===== config.mk =====
export PLATFORM = asap7
export DESIGN_NAME = vga_bounce_circle
export DESIGN_NICKNAME = d
export VERILOG_FILES = /design/src/rtl/vga_bounce_circle.sv
export SDC_FILE = /design/constraint.sdc
export NUM_CORES = 1
export LEC_CHECK = 0
export ABC_AREA = 1
export BUFFER_PORTS_ARGS = -buffer_cell BUFx2_ASAP7_75t_R
export CORE_ASPECT_RATIO = 0.5
export CORE_MARGIN = 1.5
export CORE_UTILIZATION = 40
export CORNER = WC
export DETAILED_ROUTE_END_ITERATION = 16
export GPL_TIMING_DRIVEN = 0
export SLEW_MARGIN = 20
export SYNTH_ARGS = -nofsm -noshare
export SYNTH_HDL_FRONTEND = slang
export SYNTH_SLANG_ARGS = --single-unit

===== constraint.sdc =====
# times in ps, capacitances in fF
create_clock -name PixClk -period 1310 [get_ports PixClk]
set_input_delay 196.5 -clock PixClk [delete_from_list [all_inputs] [get_ports PixClk]]
set_output_delay 196.5 -clock PixClk [all_outputs]
set_load 2 [all_outputs]

===== src/rtl/vga_bounce_circle.sv =====
// vga_bounce_circle: VGA timing, pipelined filled-circle renderer and bouncing motion engine
// Ports:
//   PixClk, Rst          pixel clock, asynchronous active-high reset
//   Radius, Step, Pause  circle radius, per-frame step on each axis, motion freeze
//   Colour               circle colour, RGB 3:3:2
//   Hsync, Vsync         sync outputs, delayed two cycles to line up with RGB
//   Red, Green, Blue     pixel colour
//   Hcounter, Vcounter   raw (undelayed) timing counters
//   FrameTick            one-cycle pulse at the start of the first blanking line
//   Led                  Led[0] blinks from a free-running counter, Led[7:1] = 0
module vga_bounce_circle #(
  parameter int H_ACTIVE = 640,
  parameter int H_FP     = 16,
  parameter int H_SYNC   = 96,
  parameter int H_BP     = 48,
  parameter int V_ACTIVE = 480,
  parameter int V_FP     = 10,
  parameter int V_SYNC   = 2,
  parameter int V_BP     = 33,
  parameter int SYNC_POL = 0,
  parameter int R_W      = 8,
  parameter int STEP_W   = 4,
  parameter int BLINK_W  = 21
) (
  input  logic              PixClk,
  input  logic              Rst,
  input  logic [R_W-1:0]    Radius,
  input  logic [STEP_W-1:0] Step,
  input  logic              Pause,
  input  logic [7:0]        Colour,
  output logic              Hsync,
  output logic              Vsync,
  output logic [2:0]        Red,
  output logic [2:0]        Green,
  output logic [1:0]        Blue,
  output logic [9:0]        Hcounter,
  output logic [9:0]        Vcounter,
  output logic              FrameTick,
  output logic [7:0]        Led
);
  localparam int H_TOTAL = H_ACTIVE + H_FP + H_SYNC + H_BP;
  localparam int V_TOTAL = V_ACTIVE + V_FP + V_SYNC + V_BP;
  localparam logic [9:0]  H_LAST = 10'(H_TOTAL - 1);
  localparam logic [9:0]  V_LAST = 10'(V_TOTAL - 1);
  localparam logic [9:0]  V_TICK = 10'(V_ACTIVE);
  // 11-bit bounds so a sync pulse ending exactly at 1024 still compares correctly
  localparam logic [10:0] H_ACT  = 11'(H_ACTIVE);
  localparam logic [10:0] V_ACT  = 11'(V_ACTIVE);
  localparam logic [10:0] HS_ON  = 11'(H_ACTIVE + H_FP);
  localparam logic [10:0] HS_OFF = 11'(H_ACTIVE + H_FP + H_SYNC);
  localparam logic [10:0] VS_ON  = 11'(V_ACTIVE + V_FP);
  localparam logic [10:0] VS_OFF = 11'(V_ACTIVE + V_FP + V_SYNC);
  localparam logic        IDLE   = (SYNC_POL == 0);

  logic [9:0]         h, v;
  logic [9:0]         cx, cy;
  logic               dir_x, dir_y;
  logic [R_W-1:0]     r_lat;
  logic [7:0]         col_lat;
  logic [9:0]         adx, ady;
  logic               act1, hs1, vs1;
  logic               hs_raw, vs_raw, act_raw;
  logic [20:0]        dist_sq, r_sq;
  logic [10:0]        nx, ny;
  logic [BLINK_W-1:0] blink;

  // Returns {direction, centre} for one axis after a frame step.
  // Direction 1 means moving towards larger coordinates.
  function automatic logic [10:0] axis_next(input logic [9:0] c, input logic pos,
                                            input int r, input int s, input int act);
    int ci, lim;
    ci  = int'(c);
    lim = act - 1 - r;
    if (2 * r >= act) return {pos, 10'(act / 2)};
    if (pos) return (ci + s >= lim) ? {1'b0, 10'(lim)} : {1'b1, 10'(ci + s)};
    return (ci <= r + s) ? {1'b1, 10'(r)} : {1'b0, 10'(ci - s)};
  endfunction

  assign Hcounter  = h;
  assign Vcounter  = v;
  assign FrameTick = (h == 10'd0) && (v == V_TICK);
  assign Led       = {7'd0, blink[BLINK_W-1]};

  assign act_raw = ({1'b0, h} < H_ACT) && ({1'b0, v} < V_ACT);
  assign hs_raw  = ({1'b0, h} >= HS_ON && {1'b0, h} < HS_OFF) ? ~IDLE : IDLE;
  assign vs_raw  = ({1'b0, v} >= VS_ON && {1'b0, v} < VS_OFF) ? ~IDLE : IDLE;

  assign dist_sq = 21'(adx) * 21'(adx) + 21'(ady) * 21'(ady);
  assign r_sq    = 21'(r_lat) * 21'(r_lat);

  // Motion uses the radius being latched this tick so a larger radius is clamped at once
  assign nx = axis_next(cx, dir_x, int'(Radius), int'(Step), H_ACTIVE);
  assign ny = axis_next(cy, dir_y, int'(Radius), int'(Step), V_ACTIVE);

  always_ff @(posedge PixClk or posedge Rst) begin
    if (Rst) begin
      h <= '0;
      v <= '0;
    end else begin
      h <= (h == H_LAST) ? '0 : h + 10'd1;
      if (h == H_LAST) v <= (v == V_LAST) ? '0 : v + 10'd1;
    end
  end

  // Stage 1: distances from the centre, active flag and raw sync levels
  always_ff @(posedge PixClk or posedge Rst) begin
    if (Rst) begin
      adx  <= '0;
      ady  <= '0;
      act1 <= 1'b0;
      hs1  <= IDLE;
      vs1  <= IDLE;
    end else begin
      adx  <= (h >= cx) ? h - cx : cx - h;
      ady  <= (v >= cy) ? v - cy : cy - v;
      act1 <= act_raw;
      hs1  <= hs_raw;
      vs1  <= vs_raw;
    end
  end

  // Stage 2: inside test and colour, syncs kept in step with the pixel
  always_ff @(posedge PixClk or posedge Rst) begin
    if (Rst) begin
      {Red, Green, Blue} <= 8'h00;
      Hsync              <= IDLE;
      Vsync              <= IDLE;
    end else begin
      {Red, Green, Blue} <= (act1 && dist_sq <= r_sq) ? col_lat : 8'h00;
      Hsync              <= hs1;
      Vsync              <= vs1;
    end
  end

  // Frame update happens in vertical blanking, so the visible image never tears
  always_ff @(posedge PixClk or posedge Rst) begin
    if (Rst) begin
      cx      <= 10'(H_ACTIVE / 2);
      cy      <= 10'(V_ACTIVE / 2);
      dir_x   <= 1'b1;
      dir_y   <= 1'b1;
      r_lat   <= '0;
      col_lat <= '0;
    end else if (FrameTick) begin
      r_lat   <= Radius;
      col_lat <= Colour;
      if (!Pause) begin
        {dir_x, cx} <= nx;
        {dir_y, cy} <= ny;
      end
    end
  end

  always_ff @(posedge PixClk or posedge Rst) begin
    if (Rst) blink <= '0;
    else     blink <= blink + 1'b1;
  end
endmodule


==> impl_results.md, run 1 <==
- CTS Buffer Depth: 2
- Arrival @ worst endpoint: 1431 ps
- Die Ht: 19.68 µm
- Mean Syn Cell Area: 0.1189 µm²
- Critical-path top delay cell: FAx1
- Critical path type: reg2reg
- Slowest stage delay, CP: 140 ps
- Setup TNS: -513.6 ps
- Largest family of logic cells by synthesized area: simple AND/OR/NAND/NOR gates
- WL/cell: 1.917 µm
- Wirelength, routed: 4295 µm
- Post-Syn Instances: 1873
- Status: complete, but fails checks
- Post-route clock skew: 8.075 ps
- Die Area: 715.8 µm²
- First-pass GRT wire length: 6970 µm
- Post-synthesis adder-cell area fraction: 12.49%
- Via count: 14866
- CP delay by family, top: adder cells
- H-tree depth: 3
- Post-route worst setup slack: -67.52 ps
- Vias per cell: 6.637
- Share of cells above drive strength 1: 29.23%
- RSZ-0062 raised after global routing: true
- Num CTS Buffers: 9
- Simple-Gate Fraction of Synth Area: 25.48%
- Post-synthesis xor/xnor area fraction: 13.83%
- Post-route ant nets: 0
- VDD IR-drop max: 0.6632 mV
- Port Buffers: 50
- Most common cell on crit path: FAx1
- Worst Tran Pin Value: 168.1 ps
- DRC: 0
- DP Area: 237.4 µm²
- Vias in the first global route: 13802
- Worst setup EP type: flop
- Final Max Slew Viols: 0
- Max Cap Viol: 0
- Fin area: 243.6 µm²
- Compound-Gate Fraction of Synth Area: 17.68%
- Placeable Area: 548.7 µm²
- Synth cell types: 51
- Ant diodes: 0
- Post-synthesis register bit count: 112
- Register area share after synthesis: 19.07%
- Worst slew margin: 47.48%
- DIE WIDTH: 36.37 µm
- Worst hold slack: 62.81 ps
- Yosys warning total: 1
- Tmin final: 1378 ps
- Hold WC Path Type: reg2reg
- Post-route clock period utilization: 105.2%
- Pwr dens: 496.9 nW/µm²
- CP max FO: 8
- Violated checks: setup timing
- RePlAce Congestion: 0.5731
- CP startpoint kind: flop
- Initial Utilization: 40.58%
- DR iter-0 viols: 319
- CP bufs+invs: 7
- GR Util All Layers: 7.430%
- CTS tree: done
- Final hold vios: 0
- Netlist Area Pre-Place: 222.7 µm²
- Largest net degree at the start of global routing: 33
- Total power draw: 121.0 µW
- Clk sink count: 112
- CTS clk-pin slew, worst paths: 34 ps
- FP Rows: 61
- P_leak: 3.401 µW
- # IOs: 62
- P&R area growth vs syn: 9.396%
- Worst slack, placed: -185.4 ps
- Fin nets: 2231
- Fmax: 725.9 MHz
- CP Data Required Time: 1363 ps
- DP HPWL: 3697 µm
- Clock Latency Late Sink: 86 ps
- TritonRoute pass-1 iters: 4
- CTS Hold Bufs: 0
- Root buffer cell: BUFx8
- Final setup fails: 8
- GR Overflow Total: 0
## sequential cells by signal, indices dropped and copies added, names as in the netlist, 2 cells and up
signal and cells:
Blue 2, Green 3, Hcounter 10, Red 3, Vcounter 10, adx 10
ady 10, blink 21, col_lat 8, cx 10, cy 10, r_lat 8
## cell usage after synthesis, drive strengths merged
master / number / area, µm²
AND2: 91 / 8.194
AND3: 34 / 2.974
AND4: 6 / 0.6124
AND5: 6 / 0.8748
AO21: 98 / 8.588
AO22: 10 / 1.312
AO221: 6 / 0.8748
AO32: 22 / 2.566
AOI21: 89 / 10.38
AOI211: 1 / 0.1750
AOI22: 7 / 1.021
AOI221: 1 / 0.2041
BUF: 86 / 7.917
DFFASRHQN: 112 / 42.46
FA: 126 / 25.72
INV: 385 / 17.47
MAJ: 16 / 2.100
NAND2: 149 / 14.03
NAND3: 8 / 1.283
NOR2: 272 / 24.44
NOR3: 9 / 2.493
OA21: 46 / 4.695
OA211: 7 / 0.8165
OA22: 5 / 0.7290
OAI21: 65 / 7.582
OAI22: 3 / 0.4374
OR2: 6 / 0.5249
OR3: 10 / 0.8748
OR4: 2 / 0.2187
OR5: 2 / 0.2333
TIEHI: 1 / 0.04374
TIELO: 1 / 0.04374
XNOR2: 38 / 6.226
XOR2: 153 / 24.58
## final timing paths
kind,startpoint,end,slack (ps),depth (start not counted)
setup / recovery,adx[5],Red[2],-68,28
hold / removal,hs1,Hsync,63,1
setup reg to reg,adx[5],Red[2],-68,28
hold reg to reg,hs1,Hsync,63,1
max in group asynchronous,Rst,r_lat[0],1005,5
min in group asynchronous,Rst,blink[3],126,2
## logic make-up (layout without fill, tap and decap cells)
family | after synthesis | after routing
buffers and inverters | 471 | 568
AND/OR/NAND/NOR | 595 | 595
flip-flops | 112 | 112
adder cells (fa/ha/maj) | 142 | 142
AO/OA/AOI/OAI | 360 | 360
other | 2 | 119
XOR/XNOR | 191 | 191
## layout by cell type (no fill, tap or decap), types with 7 or more instances in the layout
| cell type | count |
|---|---|
| XNOR2x2 | 29 |
| DFFASRHQNx1 | 112 |
| NAND2x2 | 18 |
| INVx1 | 352 |
| BUFx6f | 15 |
| NOR2x1 | 257 |
| BUFx2 | 123 |
| AND2x2 | 87 |
| AO32x1 | 22 |
| AO22x1 | 10 |
| OR3x1 | 10 |
| AND3x1 | 34 |
| TIELOx1 | 7 |
| XNOR2x1 | 9 |
| BUFx3 | 17 |
| BUFx8 | 9 |
| AOI22x1 | 7 |
| NAND2x1 | 131 |
| OA21x2 | 46 |
| XOR2x2 | 150 |
| OA211x2 | 7 |
| NOR2x2 | 15 |
| NOR3x2 | 8 |
| TIEHIx1 | 112 |
| AOI21x1 | 89 |
| INVx2 | 21 |
| MAJx2 | 16 |
| NAND3x1 | 8 |
| OAI21x1 | 65 |
| FAx1 | 126 |
| AO21x1 | 97 |
## per-stage QoR
step,instances,util (%)
floorplan,1990,-
global placement,2193,43.04
detailed placement,2197,43.26
CTS,2238,44.36
global route,2240,44.39
finish,2240,44.39
## worst register-to-register path, delay by kind of cell (launching register included)
family          cells  stage delay [ps]
xor+xnor            3              164
compound gates      7              159
buf+inv             7              220
flops               1              106
simple gates        5              139
fa+ha+maj           6              560
## report_power, final
part / switching, µW / internal [µW]
clock network: 31.3 / 24.1
registers: 0 / 46.0
logic: 10.5 / 5.68
## cell type report
type / count / area, µm²
well taps: 153 / 4.461
plain buffers: 85 / 8.369
multi-input cells: 1288 / 155.0
clock buffers: 10 / 1.779
flip-flops and latches: 112 / 42.46
fillers: 2911 / 305.1
repair buffers: 82 / 6.926
tie cells: 119 / 5.205
inverters: 385 / 17.61
clock inverters: 6 / 1.750
## layer usage
| metal | up-vias | global-route usage (%) | wire, µm | part of all wire (%) |
|---|---|---|---|---|
| M1 | 5749 | - | - | - |
| M2 | 8450 | 17.80 | 1742 | 41 |
| M4 | 90 | 0.6854 | 225 | 5.2 |
| M6 | 0 | 0 | 0 | 0 |
| M7 | - | 0 | 0 | 0 |
| M5 | 0 | 1.216 | 89 | 2.1 |
| M3 | 577 | 16.14 | 2237 | 52 |
## timing repair
action / CTS / global route
gates resized for setup: 24 / 3
pin swaps: 19 / 18
setup buffers: 26 / 2
endpoints found under the setup margin: 8 / 8
(Power assumes the default switching activity.)
==> run 2, diff against run 1 <==
--- a/config.mk
+++ b/config.mk
@@ -12,7 +12,7 @@
 export CORE_UTILIZATION = 40
 export CORNER = WC
 export DETAILED_ROUTE_END_ITERATION = 16
-export GPL_TIMING_DRIVEN = 0
+export SKIP_CTS_REPAIR_TIMING = 1
 export SLEW_MARGIN = 20
 export SYNTH_ARGS = -nofsm -noshare
 export SYNTH_HDL_FRONTEND = slang
==> constraint.sdc (replaced) <==
# times in ps, capacitances in fF
create_clock -name PixClk -period 1590 [get_ports PixClk]
set_input_delay 238.5 -clock PixClk [delete_from_list [all_inputs] [get_ports PixClk]]
set_output_delay 238.5 -clock PixClk [all_outputs]
set_load 2 [all_outputs]
==> impl_results.md, run 2 (synthesized netlist as in run 1, its figures left out) <==
- DIE WIDTH: 36.37 µm
- Pwr dens: 416.2 nW/µm²
- Vias per cell: 6.715
- Clock Latency Late Sink: 84 ps
- Tmin final: 1487 ps
- # IOs: 62
- Post-route clock skew: 7.078 ps
- Largest net degree at the start of global routing: 53
- Clk sink count: 112
- P&R area growth vs syn: 4.466%
- CP max FO: 10
- Final Max Slew Viols: 0
- Status: complete, no violations
- Root buffer cell: BUFx8
- Sw Share: 31.82%
- Total power draw: 96.81 µW
- TritonRoute pass-1 iters: 4
- Num CTS Buffers: 9
- DR iter-0 viols: 264
- CP startpoint kind: flop
- Psw: 30.80 µW
- DP HPWL: 3690 µm
- Fin nets: 2142
- Hold depth: 1
- GR Util All Layers: 7.307%
- Vias in the first global route: 13543
- Critical path type: reg2reg
- Share of cells above drive strength 1: 25.58%
- Final setup fails: 0
- Post-route ant nets: 0
- FP Rows: 61
- Clock power share: 44.8%
- Initial Utilization: 40.58%
- CTS Buffer Depth: 2
- Sequential group share of total power: 39.5%
- Most common cell on crit path: FAx1
- Placeable Area: 548.7 µm²
- Core Util, Final: 42.39%
- Critical-path top delay cell: FAx1
- Wirelength, routed: 4273 µm
- Logic gate share of total power: 15.8%
- CTS clk-pin slew, worst paths: 31 ps
- Arrival @ worst endpoint: 1559 ps
- Max reg flops: 21
- Pint: 62.90 µW
- Worst setup EP type: flop
- Commonest non-fill, non-tap cell in the layout: INVx1
- Via count: 14445
- RSZ-0062 raised after global routing: false
- H-tree depth: 3
- Die Area: 715.8 µm²
- Worst slew margin: 27.61%
- Max Cap Viol: 0
- Setup TNS: 0 ps
- Largest Register: blink
- Die Ht: 19.68 µm
- Hold WC Path Type: reg2reg
- Fin area: 232.6 µm²
- Slowest stage delay, CP: 161 ps
- CP Data Required Time: 1661 ps
- DRC: 0
- Worst Tran Pin Value: 231.7 ps
- Most frequent cells in the layout: 357 x INVx1, 261 x NOR2x1, 150 x XOR2x2, 132 x NAND2x1, 126 x FAx1
- VDD IR-drop max: 0.3873 mV
- First-pass GRT wire length: 6866 µm
- Ant diodes: 0
- Final hold vios: 0
- P_leak: 3.112 µW
- CTS tree: done
- Fmax: 672.3 MHz
- GR Overflow Total: 0
- RePlAce Congestion: 0.5813
- DP Area: 230.2 µm²
- Worst R2R Path Depth: 27
- Post-route clock period utilization: 93.55%
- WL/cell: 1.987 µm
- Port Buffers: 54
## run 2: cell types whose count changed in the layout (fill, tap and decap cells not counted), sizes merged
| cell | change |
|---|---|
| INV | +2 |
| CKINVDC | -5 |
| BUF | -86 |
## run 2: routing by layer
layer  up-vias  routed length (µm)  share of wire, %  GRT usage [%]
M7           -                   0                 0              0
M6           0                   0                 0              0
M5           0                 104               2.4          1.459
M4          85                 211               4.9         0.7069
M3         531                2142                50          15.27
M2        8259                1815                42          17.95
M1        5570                   -                 -              -
## run 2: metrics by stage
stage / instances / setup WS [ps] / hold slack (ps)
after floorplan: 1990 / 213.0 / 67.23
after global placement: 2133 / 112.5 / 67.43
after detailed placement: 2135 / 96.48 / 67.79
after CTS: 2151 / 93.47 / 62.66
after global routing: 2151 / 10.35 / 67.07
final: 2151 / 102.6 / 62.07
## run 2: final timing paths
| kind | from | to | slack (ps) |
|---|---|---|---|
| setup / recovery | ady[4] | Red[2] | 103 |
| hold / removal | hs1 | Hsync | 62 |
| setup reg to reg | ady[4] | Red[2] | 103 |
| hold reg to reg | hs1 | Hsync | 62 |
| max in group asynchronous | Rst | dir_x | 1177 |
| min in group asynchronous | Rst | blink[1] | 197 |
## run 2: critical path: cells and delay by family, from the launching register on
kind	cells	cell delay [ps]
fa+ha+maj	5	480
xor+xnor	5	291
flops	1	153
buf+inv	5	224
compound gates	5	95
simple gates	7	218
## run 2: power groups by stage
stage               combinational [µW]  clock (µW)  sequential, µW
floorplan                         13.3           0            39.3
global placement                  15.2           0            39.3
detailed placement                15.3           0            39.3
CTS                               15.3        44.6            38.2
global route                      16.1        46.6            38.2
finish                            15.3        43.4            38.2
## run 2: final cells by class
class                           instances  area [µm²]
Clock inverter                          3      0.2770
Inverter                              385       17.51
Tap cell                              153       4.461
Tie cell                              119       5.205
Fill cell                            2894       316.1
Clock buffer                           13       2.129
Multi-Input combinational cell       1288       154.8
Timing Repair Buffer                   78       5.832
Sequential cell                       112       42.46
==> run 3, diff against run 2 <==
--- a/config.mk
+++ b/config.mk
@@ -11,6 +11,7 @@
 export CORE_MARGIN = 1.5
 export CORE_UTILIZATION = 40
 export CORNER = WC
+export CTS_BUF_LIST = BUFx2_ASAP7_75t_R BUFx4_ASAP7_75t_R BUFx8_ASAP7_75t_R
 export DETAILED_ROUTE_END_ITERATION = 16
 export SKIP_CTS_REPAIR_TIMING = 1
 export SLEW_MARGIN = 20
==> impl_results.md, run 3 (synthesized netlist as in run 1, its figures left out) <==
- Final hold vios: 0
- Fmax: 671.6 MHz
- Max reg flops: 21
- Slowest stage delay, CP: 161 ps
- GR Overflow Total: 0
- DRC: 0
- CTS Buffer Depth: 2
- Post-route ant nets: 0
- Largest net degree at the start of global routing: 53
- Placeable Area: 548.7 µm²
- Worst slew margin: 28.19%
- Hold WC Path Type: reg2reg
- Commonest non-fill, non-tap cell in the layout: INVx1
- CP bufs+invs: 5
- Wirelength, routed: 4265 µm
- WL/cell: 1.983 µm
- Pwr dens: 399.7 nW/µm²
- Max Cap Viol: 0
- DIE WIDTH: 36.37 µm
- Arrival @ worst endpoint: 1560 ps
- Most frequent cells in the layout: 357 x INVx1, 261 x NOR2x1, 150 x XOR2x2, 132 x NAND2x1, 126 x FAx1
- Core Util, Final: 42.34%
- DP Area: 230.2 µm²
- Die Area: 715.8 µm²
- Critical-path top delay cell: FAx1
- Fin nets: 2142
- Share of cells above drive strength 1: 25.58%
- Die Ht: 19.68 µm
- First-pass GRT wire length: 6864 µm
- DP HPWL: 3690 µm
- Num CTS Buffers: 9
- Final setup fails: 0
- P&R area growth vs syn: 4.334%
- Post-route worst setup slack: 101.1 ps
- GR Util All Layers: 7.307%
- CP delay by family, top: adder cells
- Largest Register: blink
- CP startpoint kind: flop
- FP Rows: 61
- Fill cell count: 2900
- RSZ-0062 raised after global routing: false
- Initial Utilization: 40.58%
- Post-route clock period utilization: 93.64%
- Port Buffers: 54
- P_leak: 3.105 µW
- Fin area: 232.3 µm²
- TritonRoute pass-1 iters: 4
- Clock Latency Late Sink: 84 ps
- Worst Tran Pin Value: 229.8 ps
- Tmin final: 1489 ps
- # IOs: 62
- CP Data Required Time: 1661 ps
- CTS tree: done
- Final Max Slew Viols: 0
- Via count: 14423
- Worst slack, placed: 96.48 ps
- Vias in the first global route: 13543
- RePlAce Congestion: 0.5813
- Clk sink count: 112
- Root buffer cell: BUFx8
- Post-route clock skew: 6.504 ps
- CP max FO: 10
- CTS clk-pin slew, worst paths: 30 ps
- Setup TNS: 0 ps
- Most common cell on crit path: FAx1
- H-tree depth: 3
- Worst setup EP type: flop
- Vias per cell: 6.705
- VDD IR-drop max: 0.3797 mV
- Ant diodes: 0
- DR iter-0 viols: 287
- Status: complete, no violations
- Critical path type: reg2reg
## run 3: cell count changes in the layout (fill, tap and decap cells not counted), sizes merged
cell / change
BUF: -2
INV: +2
## run 3: path summary, 6_finish.rpt
path                              from  slack, ps  depth (start not counted)  endpoint
worst max-delay path            ady[4]        101                         27    Red[2]
worst min-delay path               hs1         62                          1     Hsync
worst max register to register  ady[4]        101                         27    Red[2]
worst min register to register     hs1         62                          1     Hsync
max in group asynchronous          Rst       1176                          3     dir_x
min in group asynchronous          Rst        199                          2  blink[1]
## run 3: metal layers
| layer | wire [µm] | global-route usage, % |
|---|---|---|
| M7 | 0 | 0 |
| M6 | 0 | 0 |
| M5 | 108 | 1.492 |
| M4 | 219 | 0.6908 |
| M3 | 2130 | 15.24 |
| M2 | 1807 | 17.96 |
## run 3: through the flow
stage	total power [µW]	std cells	hold WS, ps
floorplan	52.57	1990	67.23
global placement	54.49	2133	67.43
detailed placement	54.55	2135	67.79
CTS	94.17	2151	62.37
global route	97.01	2151	66.96
finish	92.87	2151	62.03
## run 3: report_power, final
| group | internal, µW | leakage [µW] | switching (µW) |
|---|---|---|---|
| logic | 3.94 | 2.85 | 8.48 |
| clock network | 17.1 | 0.0376 | 22.2 |
| registers | 38.0 | 0.220 | 0 |
## run 3: area by class of cell
class	instances	area [µm²]	share of cell area, %
Clock buffer	11	1.720	0.7405
Tie cell	119	5.205	2.240
Sequential cell	112	42.46	18.27
Tap cell	153	4.461	1.920
Timing Repair Buffer	78	5.832	2.510
Multi-Input combinational cell	1288	154.8	66.61
Inverter	385	17.51	7.537
Clock inverter	5	0.3937	0.1694
